`config.mk`:
```
export PLATFORM = ihp-sg13g2
export DESIGN_NAME = btn_event_queue
export DESIGN_NICKNAME = d
export VERILOG_FILES = /design/src/rtl/btn_event_queue.sv
export SDC_FILE = /design/constraint.sdc
export NUM_CORES = 1
export LEC_CHECK = 0
export ABC_AREA = 1
export BUFFER_PORTS_ARGS = -buffer_cell sg13g2_buf_2
export CORE_UTILIZATION = 50
export DETAILED_ROUTE_END_ITERATION = 10
export PLACE_DENSITY_LB_ADDON = 0.3
export SYNTH_ARGS = -nofsm -noshare
export SYNTH_HDL_FRONTEND = slang
export SYNTH_SLANG_ARGS = --single-unit
```
`constraint.sdc`:
```
create_clock -name clk -period 2.27 [get_ports clk]
set_clock_uncertainty 0.15 [all_clocks]
set_input_delay 0.454 -clock clk [delete_from_list [all_inputs] [get_ports clk]]
set_output_delay 0.454 -clock clk [all_outputs]
set_load 0.005 [all_outputs]
```
`src/rtl/btn_event_queue.sv`:
```
// Button front end: per-button 2-FF sync, debounce and rising-edge pulse, then a
// pending/arbiter stage feeding a 4-deep event FIFO with a valid/ready pop port.
module btn_event_queue #(
    parameter int DB_CYCLES = 2,
    parameter int CNT_W     = 20
) (
    input  logic       clk,
    input  logic       rst,
    input  logic       BTNL,
    input  logic       BTNR,
    input  logic       BTNU,
    input  logic       BTND,
    input  logic       BTNC,
    input  logic       evt_ready,
    input  logic       ovf_clr,
    output logic [4:0] btn_pulse,
    output logic       evt_valid,
    output logic [2:0] evt_code,
    output logic [2:0] evt_count,
    output logic       ovf
);

    localparam logic [CNT_W-1:0] DB_LAST = CNT_W'(DB_CYCLES - 1);

    logic [4:0]       raw_s;
    logic [4:0]       sync1_r, sync2_r, db_r, db_d_r, pulse_r, pend_r;
    logic [CNT_W-1:0] cnt_r [5];
    logic [2:0]       mem_r [4];
    logic [1:0]       wr_ptr_r, rd_ptr_r;
    logic [2:0]       count_r, count_nxt_s;
    logic             valid_r, ovf_r;
    logic [2:0]       sel_s;
    logic [4:0]       sel_oh_s, clr_s, lost_s;
    logic             full_s, pop_s, push_s;

    assign raw_s     = {BTNC, BTND, BTNU, BTNR, BTNL};
    assign btn_pulse = pulse_r;
    assign evt_valid = valid_r;
    assign evt_count = count_r;
    assign ovf       = ovf_r;

    // Synchroniser, debounce counters and press-edge pulse generation.
    always_ff @(posedge clk or negedge rst) begin
        if (!rst) begin
            sync1_r <= 5'b0;
            sync2_r <= 5'b0;
            db_r    <= 5'b0;
            db_d_r  <= 5'b0;
            pulse_r <= 5'b0;
            for (int i = 0; i < 5; i++) cnt_r[i] <= '0;
        end else begin
            sync1_r <= raw_s;
            sync2_r <= sync1_r;
            db_d_r  <= db_r;
            pulse_r <= db_r & ~db_d_r;
            for (int i = 0; i < 5; i++) begin
                if (sync2_r[i] != db_r[i]) begin
                    if (cnt_r[i] == DB_LAST) begin
                        db_r[i]  <= sync2_r[i];
                        cnt_r[i] <= '0;
                    end else begin
                        cnt_r[i] <= cnt_r[i] + CNT_W'(1);
                    end
                end else begin
                    cnt_r[i] <= '0;
                end
            end
        end
    end

    // Fixed-priority pick of the lowest pending button.
    always_comb begin
        sel_s    = 3'd0;
        sel_oh_s = 5'b00000;
        casez (pend_r)
            5'b????1: begin sel_s = 3'd0; sel_oh_s = 5'b00001; end
            5'b???10: begin sel_s = 3'd1; sel_oh_s = 5'b00010; end
            5'b??100: begin sel_s = 3'd2; sel_oh_s = 5'b00100; end
            5'b?1000: begin sel_s = 3'd3; sel_oh_s = 5'b01000; end
            5'b10000: begin sel_s = 3'd4; sel_oh_s = 5'b10000; end
            default:  begin sel_s = 3'd0; sel_oh_s = 5'b00000; end
        endcase
    end

    assign full_s = (count_r == 3'd4);
    assign pop_s  = valid_r & evt_ready;
    assign push_s = (pend_r != 5'b0) & (~full_s | pop_s);
    assign clr_s  = push_s ? sel_oh_s : 5'b0;
    // A press is only lost if its earlier event is still waiting after this cycle.
    assign lost_s = pulse_r & pend_r & ~clr_s;

    // Next FIFO occupancy from the push/pop pair.
    always_comb begin
        count_nxt_s = count_r;
        case ({push_s, pop_s})
            2'b10:   count_nxt_s = count_r + 3'd1;
            2'b01:   count_nxt_s = count_r - 3'd1;
            default: count_nxt_s = count_r;
        endcase
    end

    // Head entry is presented directly; an empty FIFO shows code 0.
    always_comb begin
        if (count_r != 3'd0) begin
            evt_code = mem_r[rd_ptr_r];
        end else begin
            evt_code = 3'd0;
        end
    end

    // Pending bits, FIFO storage/pointers and sticky overflow flag.
    always_ff @(posedge clk or negedge rst) begin
        if (!rst) begin
            pend_r   <= 5'b0;
            wr_ptr_r <= 2'd0;
            rd_ptr_r <= 2'd0;
            count_r  <= 3'd0;
            valid_r  <= 1'b0;
            ovf_r    <= 1'b0;
            for (int i = 0; i < 4; i++) mem_r[i] <= 3'd0;
        end else begin
            pend_r  <= (pend_r & ~clr_s) | pulse_r;
            count_r <= count_nxt_s;
            valid_r <= (count_nxt_s != 3'd0);
            if (push_s) begin
                mem_r[wr_ptr_r] <= sel_s;
                wr_ptr_r        <= wr_ptr_r + 2'd1;
            end else begin
                wr_ptr_r <= wr_ptr_r;
            end
            if (pop_s) begin
                rd_ptr_r <= rd_ptr_r + 2'd1;
            end else begin
                rd_ptr_r <= rd_ptr_r;
            end
            if (lost_s != 5'b0) begin
                ovf_r <= 1'b1;
            end else if (ovf_clr) begin
                ovf_r <= 1'b0;
            end else begin
                ovf_r <= ovf_r;
            end
        end
    end

endmodule

```
==> results of run 1 <==
[sequential cells by signal (all words and copies together), names as in the netlist]
name       count
evt_valid      1
db_r           5
evt_count      3
cnt_r        100
rd_ptr_r       2
ovf            1
wr_ptr_r       2
sync1_r        5
mem_r         12
pend_r         5
sync2_r        5
db_d_r         5
btn_pulse      5
[where the power goes]
part	internal, W	switching [W]	total (W)
Combinational	0.000503	0.000688	0.00119
Clock	0.00210	0.000891	0.00299
Sequential	0.00427	0.000229	0.00450
Total	0.00687	0.00181	0.00868
[cell type report]
cell class                      count  area, µm²  area share [%]
Inverter                          103      577.0           4.075
Timing Repair Buffer               60      499.0           3.524
Clock inverter                      9      48.99          0.3460
Sequential cell                   151       7397           52.25
Clock buffer                       49       1504           10.62
Multi-Input combinational cell    436       4131           29.18
[worst register-to-register path, delay by kind of cell, from the launching register on]
kind	cells	stage delay (ps)
simple gates	11	1600
flops	1	230
[Yosys cell counts]
master    number
and4_2         3
nand2_1       40
nor2_1       117
dfrbpq_1     151
a21o_1         2
and4_1         2
nand2_2       10
nand3_1       15
nor4_1        21
xnor2_1        5
o21ai_1       20
nor2b_2        5
nand2b_2       5
mux2_1         9
nor3_2        20
nor2b_1       22
or4_1          1
inv_4          3
nor3_1        86
nand2b_1      11
xor2_1         5
nand4_1       18
buf_1          6
inv_1        100
a21oi_1       19
[layer usage]
metal	vias to the layer above	part of all wire (%)
Metal5	-	0.12
Metal4	4	1.8
Metal3	76	41
Metal2	2200	57
Metal1	2634	-
[per-stage QoR]
stage | setup WS, ps | hold WS, ps | instance area (µm²) | std cells | utilization (%)
6_report | 182.7 | 28.71 | 14160 | 808 | 60.21
5_1_grt | 7.328 | 1.258 | 14160 | 808 | 60.21
4_1_cts | 206.4 | 7.030 | 14130 | 806 | 60.07
3_5_place_dp | 227.6 | 37.01 | 12570 | 748 | 53.46
3_3_place_gp | 394.3 | 34.49 | 12570 | 748 | 53.46
2_1_floorplan | 529.5 | 33.58 | 12150 | 696 | -
[worst paths after layout]
check                             endpoint  startpoint  slack (ps)
worst max-delay path             cnt_r[99]   cnt_r[80]         180
worst min-delay path            sync1_r[4]        BTNC          30
worst max register to register   cnt_r[99]   cnt_r[80]         180
worst min register to register  sync2_r[3]  sync1_r[3]          40
max in group asynchronous        cnt_r[81]         rst        1160
min in group asynchronous        pend_r[3]         rst         310
[logic make-up (layout without fill, tap and decap cells)]
group	after synthesis	after routing	share of synthesized area [%]
flip-flops	151	151	60.89
multiplexers	9	9	1.344
buffers and inverters	109	221	5.108
XOR/XNOR	10	10	1.195
AND/OR/NAND/NOR	376	376	28.35
AO/OA/AOI/OAI	41	41	3.121
==> run metrics, run 1 <==
Die ar. 36440 µm²; IO Pins 22; final setup fails 0; most common cell after layout, fill and taps aside dfrbpq_1; number of well taps 0; RSZ-0062 raised after global routing no; all-layer global routing usage 6.636%; flops & latches, synth 151; Rows 40; die width 190.9 µm; max incr delay on CP 230 ps; Critical-path top delay cell dfrbpq_1; area delta synth->final 16.53%; Final nets 810; Metal3 Wirelength 6953 µm; Data required, critical path 2360 ps; layer with the highest usage Metal2; Metal2 GRT Util 17.34%; fmax 0.4791 GHz; DRT Metal2 WL 9717 µm; vias in the first global route 5078; Final Slew Violations 0; Syn Nets 705; Syn Area/Cell 17.46 µm²; MaxCap Viol Count 0; clock tree from TritonCTS done; largest net degree at the start of global routing 17; Synth cell types 25; Pleak 682.6 nW; status finished with violations; DPL Wire Length 12240 µm; DRC 0; initial antenna violation count 0; latest clock arrival within the worst-skew pair 370 ps; via count 4914; CTS HTree Levels 5; clk sinks 151; FILL cells 1157; fin crit period 2087 ps; final WL 17000 µm; CP startpoint kind register; total power 0.008679 W; setup TNS 0 ps; endpoint class of the critical path register; worst-case clock buffer depth 3; cell area power density 613.0 nW/µm²; Initial Util 51.67%; wire length per cell 21.03 µm; leading cell types in the layout, fill and taps excluded dfrbpq_1 (151), nor2_1 (117), inv_1 (109), nor3_1 (86), nand2_1 (40); Vias/cell 6.082; WP depth 11; Worst-Margin Slew 436.3 ps; Mapped Area 12150 µm²; final hold violations 0; WL Metal4 304 µm; core box area 23510 µm²; Resized cells post-CTS 0; Mapped Cells 696; top cells by area, synth dfrbpq_1 (61%), nor2_1 (7.0%), nor3_1 (6.4%); Setup Fix Bufs, Post-CTS 0; CP cell instances nand2_2 > nor3_2 > nand4_1 > nor3_2 > nand4_1 > nor3_2 > nand3_1 > nor3_2 > nand2_2 > nand2b_2 > nor2b_2; TritonCTS buffer count 49; violated checks max-fanout violations; Worst Path Arrival 2180 ps; first-pass GRT wire length 29230 µm; Root Buffer buf_8; Max IR drop VDD 11.30 mV; Die Y-Extent 190.9 µm; largest fanout on the critical path 5; largest delay contributor family on the critical path simple AND/OR/NAND/NOR gates; DR pass1 iterations 4; Rel. slew slack 82.60%; CTS clock-pin slew for the worst setup and hold paths 30 ps; # diodes 0; critical path buffer and inverter count 0; cell mode on critical path nor3_2; Hold Buf Count CTS 0; FF-to-FF path depth 11; yosys warns 1; GRT Metal3 Usage 9.992%; Seq/Total Area, Yosys 60.89%; cell taking the most area after synthesis dfrbpq_1; top-area cell type share of the netlist area 60.89%; RD Place Congestion 0.4492; max-fanout violation count 1; share of layout cells above drive strength 1 14.85%; Metal4 usage in global routing 0%; Post-DRT Antenna Nets 0; worst setup path class register to register; total gr overflow 0; worst hold path depth 1; DR iter-0 viols 233; Tcrit/Tclk final 91.95%; Hold Path Class input port to register; IO buf count 21
No activity file was read; power rests on OpenSTA's default activity.
==> inputs of run 2 (changes only) <==
--- a/config.mk
+++ b/config.mk
@@ -6,9 +6,11 @@
 export NUM_CORES = 1
 export LEC_CHECK = 0
 export ABC_AREA = 1
-export BUFFER_PORTS_ARGS = -buffer_cell sg13g2_buf_2
+export CELL_PAD_IN_SITES_DETAIL_PLACEMENT = 1
+export CELL_PAD_IN_SITES_GLOBAL_PLACEMENT = 1
 export CORE_UTILIZATION = 50
 export DETAILED_ROUTE_END_ITERATION = 10
+export DONT_BUFFER_PORTS = 1
 export PLACE_DENSITY_LB_ADDON = 0.3
 export SYNTH_ARGS = -nofsm -noshare
 export SYNTH_HDL_FRONTEND = slang
==> run metrics, run 2 (synthesis gave the netlist of run 1 again) <==
Rel. slew slack 80.00% (-2.6 points); area delta synth->final 13.99%; CP startpoint kind register; worst setup path class register to register; latest clock arrival within the worst-skew pair 370 ps (about the same); wire length per cell 24.26 µm (+15%); multi-input gate area in the final layout 4131 µm² (unchanged); Critical-path top delay cell dfrbpq_1; DR iter-0 viols 208 (-11%); DRC 0 (unchanged); all-layer global routing usage 7.251% (+0.61 points); Tcrit/Tclk final 93.28% (+1.3 points); Die Y-Extent 190.9 µm (unchanged); most common cell after layout, fill and taps aside dfrbpq_1; final WL 18630 µm (+9.6%); DPL Wire Length 12270 µm (+0.20%); CTS clock-pin slew for the worst setup and hold paths 20 ps (about the same); Max IR drop VDD 11.70 mV (+3.5%); Root Buffer buf_8; violated checks max-fanout violations; CTS HTree Levels 5 (unchanged); Worst Path Arrival 2220 ps (+40 ps); DR pass1 iterations 4 (unchanged); Pleak 616.3 nW (-9.7%); Vias/cell 6.296 (+3.5%); IO Pins 22 (unchanged); first-pass GRT wire length 31810 µm (+8.8%); max-fanout violation count 1 (unchanged); setup TNS 0 ps (unchanged); Final nets 770 (-4.9%); Initial Util 51.67% (unchanged); max incr delay on CP 230 ps (about the same); CP cell instances nand2_2 > nor3_2 > nand4_1 > nor3_2 > nand4_1 > nor3_2 > nand3_1 > nor3_2 > nand2_2 > nand2b_2 > nor2b_2; Top reg by flops cnt_r; total gr overflow 0 (unchanged); largest net degree at the start of global routing 152 (+135); leading cell types in the layout, fill and taps excluded dfrbpq_1 (151), nor2_1 (117), inv_1 (109), nor3_1 (86), nand2_1 (40); fmax 0.4723 GHz (-1.4%); final setup fails 0 (unchanged); MaxCap Viol Count 0 (unchanged); largest delay contributor family on the critical path simple AND/OR/NAND/NOR gates; initial antenna violation count 0 (unchanged); die width 190.9 µm (unchanged); critical path buffer and inverter count 0 (unchanged); status finished with violations; FILL cells 1455 (+26%); IO buf count 0 (-100%); Die ar. 36440 µm² (unchanged); top flop regs cnt_r x100, mem_r x12; TritonCTS buffer count 49 (unchanged); cell mode on critical path nor3_2; # diodes 0 (unchanged); RSZ-0062 raised after global routing yes; number of well taps 0 (unchanged); share of layout cells above drive strength 1 12.37% (-2.5 points); Resized cells post-CTS 0 (unchanged); Data required, critical path 2370 ps (about the same); cell area power density 620.2 nW/µm² (+1.2%); Hold Path Class input port to async pin; number of flip-flops in the largest register 100 (unchanged); clk sinks 151 (unchanged); core box area 23510 µm² (unchanged); fin crit period 2117 ps (+30.03 ps); Rows 40 (unchanged); Final Slew Violations 0 (unchanged); vias in the first global route 5215 (+2.7%); post-layout instance count excluding filler cells 768 (-5.0%); Worst-Margin Slew 501.6 ps (+65.25 ps); endpoint class of the critical path register; hold slack 42.12 ps (+13.42 ps); clock tree from TritonCTS done; Post-DRT Antenna Nets 0 (unchanged); largest fanout on the critical path 5 (unchanged); Seq. cell area 7397 µm² (unchanged); final hold violations 0 (unchanged); Post-Place Cells 700 (-6.4%); worst-case clock buffer depth 3 (unchanged); RD Place Congestion 0.4475 (-0.38%); via count 4835 (-1.6%)
[run 2: cell types whose count changed in the layout (fill, tap and decap cells not counted), sizes merged]
cell	change
buf	-43
dlygate4sd3	+3
[run 2: what timing repair did]
item	in CTS	in global routing
hold buffers	5	0
endpoints found under the hold margin	5	0
endpoints found under the setup margin	0	4
setup buffers	0	5
[run 2: cell type report]
type	instances	share of cell area [%]
sequential	151	53.41
multi-input combinational	436	29.83
clock buffer	49	10.86
inverter	103	4.166
timing repair buffer	20	1.376
clock inverter	9	0.3537
[run 2: report_power, final]
group | internal [W] | switching [W]
clock network | 0.00210 | 0.000900
logic | 0.000429 | 0.000641
registers | 0.00427 | 0.000252
total | 0.00680 | 0.00179
[run 2: worst paths after layout]
path	startpoint	endpoint	slack, ps	depth (start not counted)
worst max-delay path	cnt_r[80]	cnt_r[99]	150	11
min in group clk	sync1_r[1]	sync2_r[1]	40	0
worst min-delay path	rst	cnt_r[55]	40	0
worst min register to register	sync1_r[1]	sync2_r[1]	40	0
max in group asynchronous	rst	btn_pulse[0]	1720	0
worst max register to register	cnt_r[80]	cnt_r[99]	150	11
[run 2: metal layers]
layer   part of all wire, %  vias to the layer above  wire [µm]  global-route usage (%)
Metal1                    -                     2560          -                       -
Metal4                 0.77                        0        143                 0.08554
Metal5                    0                        -          0                       0
Metal3                   40                       35       7464                   10.39
Metal2                   59                     2240      11030                   19.54
[run 2: through the flow]
stage	util, %	instance area, µm²	setup WS [ps]	total power [W]
2_1_floorplan	-	12150	529.5	0.005267
3_3_place_gp	51.79	12180	303.3	0.005528
3_5_place_dp	51.79	12180	163.6	0.005600
4_1_cts	58.74	13810	143.5	0.008646
5_1_grt	58.90	13850	-37.82	0.008954
6_report	58.90	13850	152.6	0.008590
==> inputs of run 3 (changes only) <==
--- a/config.mk
+++ b/config.mk
@@ -11,7 +11,7 @@
 export CORE_UTILIZATION = 50
 export DETAILED_ROUTE_END_ITERATION = 10
 export DONT_BUFFER_PORTS = 1
-export PLACE_DENSITY_LB_ADDON = 0.3
+export PLACE_DENSITY_LB_ADDON = 0.1
 export SYNTH_ARGS = -nofsm -noshare
 export SYNTH_HDL_FRONTEND = slang
 export SYNTH_SLANG_ARGS = --single-unit
==> run metrics, run 3 (synthesis gave the netlist of run 1 again) <==
status finished with violations; violated checks max-fanout violations; Final Slew Violations 0 (unchanged); clk sinks 151 (unchanged); CP startpoint kind register; worst setup path class register to register; latest clock arrival within the worst-skew pair 370 ps (about the same); final hold violations 0 (unchanged); total power 0.008581 W (-0.11%); TritonCTS buffer count 49 (unchanged); largest fanout on the critical path 4 (-1); Tcrit/Tclk final 93.83% (+0.56 points); via count 4824 (-0.23%); Rel. slew slack 81.15% (+1.2 points); clock tree from TritonCTS done; GRT Metal3 Usage 10.84% (+0.45 points); cell mode on critical path nor3_2; worst-case clock buffer depth 3 (unchanged); DPL Wire Length 12590 µm (+2.6%); multi-input gate area in the final layout 4131 µm² (unchanged); Setup WS pre-CTS 114.0 ps (-49.65 ps); number of flip-flops in the largest register 100 (unchanged); FF-to-FF path depth 12 (+1); max-fanout violation count 1 (unchanged); MaxCap Viol Count 0 (unchanged); Hold Path Class input port to async pin; number of well taps 0 (unchanged); final setup fails 0 (unchanged); most common cell after layout, fill and taps aside dfrbpq_1; IO Pins 22 (unchanged); # diodes 0 (unchanged); CTS HTree Levels 5 (unchanged); Pleak 619.2 nW (+0.46%); Die ar. 36440 µm² (unchanged); Seq. cell area 7397 µm² (unchanged); RR Endpoint cnt_r[58]; DRC 0 (unchanged); Initial Util 51.67% (unchanged); DR iter-0 viols 237 (+14%); Worst-Margin Slew 472.6 ps (-29.03 ps); Root Buffer buf_8; Data required, critical path 2360 ps (about the same); DR pass1 iterations 4 (unchanged); area delta synth->final 14.44%; leading cell types in the layout, fill and taps excluded dfrbpq_1 (151), nor2_1 (117), inv_1 (109), nor3_1 (86), nand2_1 (40); Rows 40 (unchanged); Max IR drop VDD 5.840 mV (-50%); Metal4 usage in global routing 0% (-0.086 points); endpoint class of the critical path register; largest net degree at the start of global routing 152 (unchanged); FILL cells 1439 (-1.1%); Metal2 GRT Util 18.62% (-0.92 points); die width 190.9 µm (unchanged); cell area power density 617.1 nW/µm² (-0.50%); Final WS setup 140.0 ps (-12.60 ps); core box area 23510 µm² (unchanged); total gr overflow 0 (unchanged); layer with the highest usage Metal2; Worst Path Arrival 2220 ps (about the same); CTS clock-pin slew for the worst setup and hold paths 30 ps (about the same); R2R setup slack 140 ps (about the same); Final nets 777 (+0.91%); post-layout instance count excluding filler cells 775 (+0.91%); all-layer global routing usage 7.157% (-0.094 points); top flop regs cnt_r x100, mem_r x12; Post-DRT Antenna Nets 0 (unchanged); largest delay contributor family on the critical path simple AND/OR/NAND/NOR gates; fmax 0.4695 GHz (-0.59%); critical path buffer and inverter count 2 (+2); CP cell instances nand2_2 > nor3_2 > nand4_1 > buf_2 > nor3_2 > nand4_1 > nor3_2 > nand3_1 > nor3_2 > buf_1 > o21ai_1 > nor2b_1; Die Y-Extent 190.9 µm (unchanged); Critical-path top delay cell dfrbpq_1; fin crit period 2130 ps (+12.60 ps); IO buf count 0 (unchanged); final WL 18670 µm (+0.18%); first-pass GRT wire length 31290 µm (-1.6%); hold slack 41.49 ps (-0.6329 ps); Post-Place Cells 700 (unchanged); wire length per cell 24.09 µm (-0.72%); Vias/cell 6.225 (-1.1%); Top reg by flops cnt_r; RD Place Congestion 0.4525 (+1.1%); initial antenna violation count 0 (unchanged); share of layout cells above drive strength 1 12.52% (+0.15 points); max incr delay on CP 220 ps (about the same); vias in the first global route 5149 (-1.3%); FF-to-FF Start cnt_r[40]
[run 3: changes by cell type in the layout (fill, tap and decap cells not counted), sizes merged]
cell  change
buf       +7
[run 3: worst max path at each step]
stage | from | endpoint | slack (ps) | cells past startpoint
after floorplan | cnt_r[60] | cnt_r[79] | 530 | 11
after global placement | cnt_r[41] | cnt_r[59] | 300 | 11
after detailed placement | cnt_r[40] | cnt_r[59] | 110 | 11
after CTS | cnt_r[40] | cnt_r[59] | 80 | 11
after global routing | cnt_r[40] | cnt_r[58] | -5 | 12
final | cnt_r[40] | cnt_r[58] | 140 | 12
[run 3: layer usage]
metal,vias up,wire length (µm)
Metal1,2566,-
Metal2,2220,10690
Metal3,38,7770
Metal4,0,204
Metal5,-,0
[run 3: through the flow]
stage          area [µm²]  utilization (%)  setup TNS, ps
4_1_cts             13810            58.74              0
6_report            13900            59.13              0
3_3_place_gp        12180            51.79              0
3_5_place_dp        12180            51.79              0
2_1_floorplan       12150                -              0
5_1_grt             13900            59.13         -4.677
[run 3: layout make-up]
class / instances / area share [%]
clock inverter: 9 / 0.3523
sequential: 151 / 53.20
inverter: 103 / 4.150
clock buffer: 49 / 10.82
multi-input combinational: 436 / 29.71
timing repair buffer: 27 / 1.762
[run 3: report_power, final]
part	switching [W]	internal, W
Clock	0.000912	0.00210
Sequential	0.000247	0.00427
Combinational	0.000624	0.000428
Total	0.00178	0.00680
[run 3: worst register-to-register path: stages, from the launching register on]
cell,delay (ps)
dfrbpq_1,220
nand2_2,80
nor3_2,140
nand4_1,140
buf_2,110
nor3_2,140
nand4_1,220
nor3_2,200
nand3_1,160
nor3_2,190
buf_1,120
o21ai_1,70
nor2b_1,60
[run 3: what timing repair did]
| action | CTS | global route |
|---|---|---|
| setup buffers | 0 | 12 |
| hold buffers | 5 | 0 |
| gates resized for setup | 0 | 0 |
| endpoints found under the setup margin | 0 | 4 |
| hold endpoints to repair | 5 | 0 |
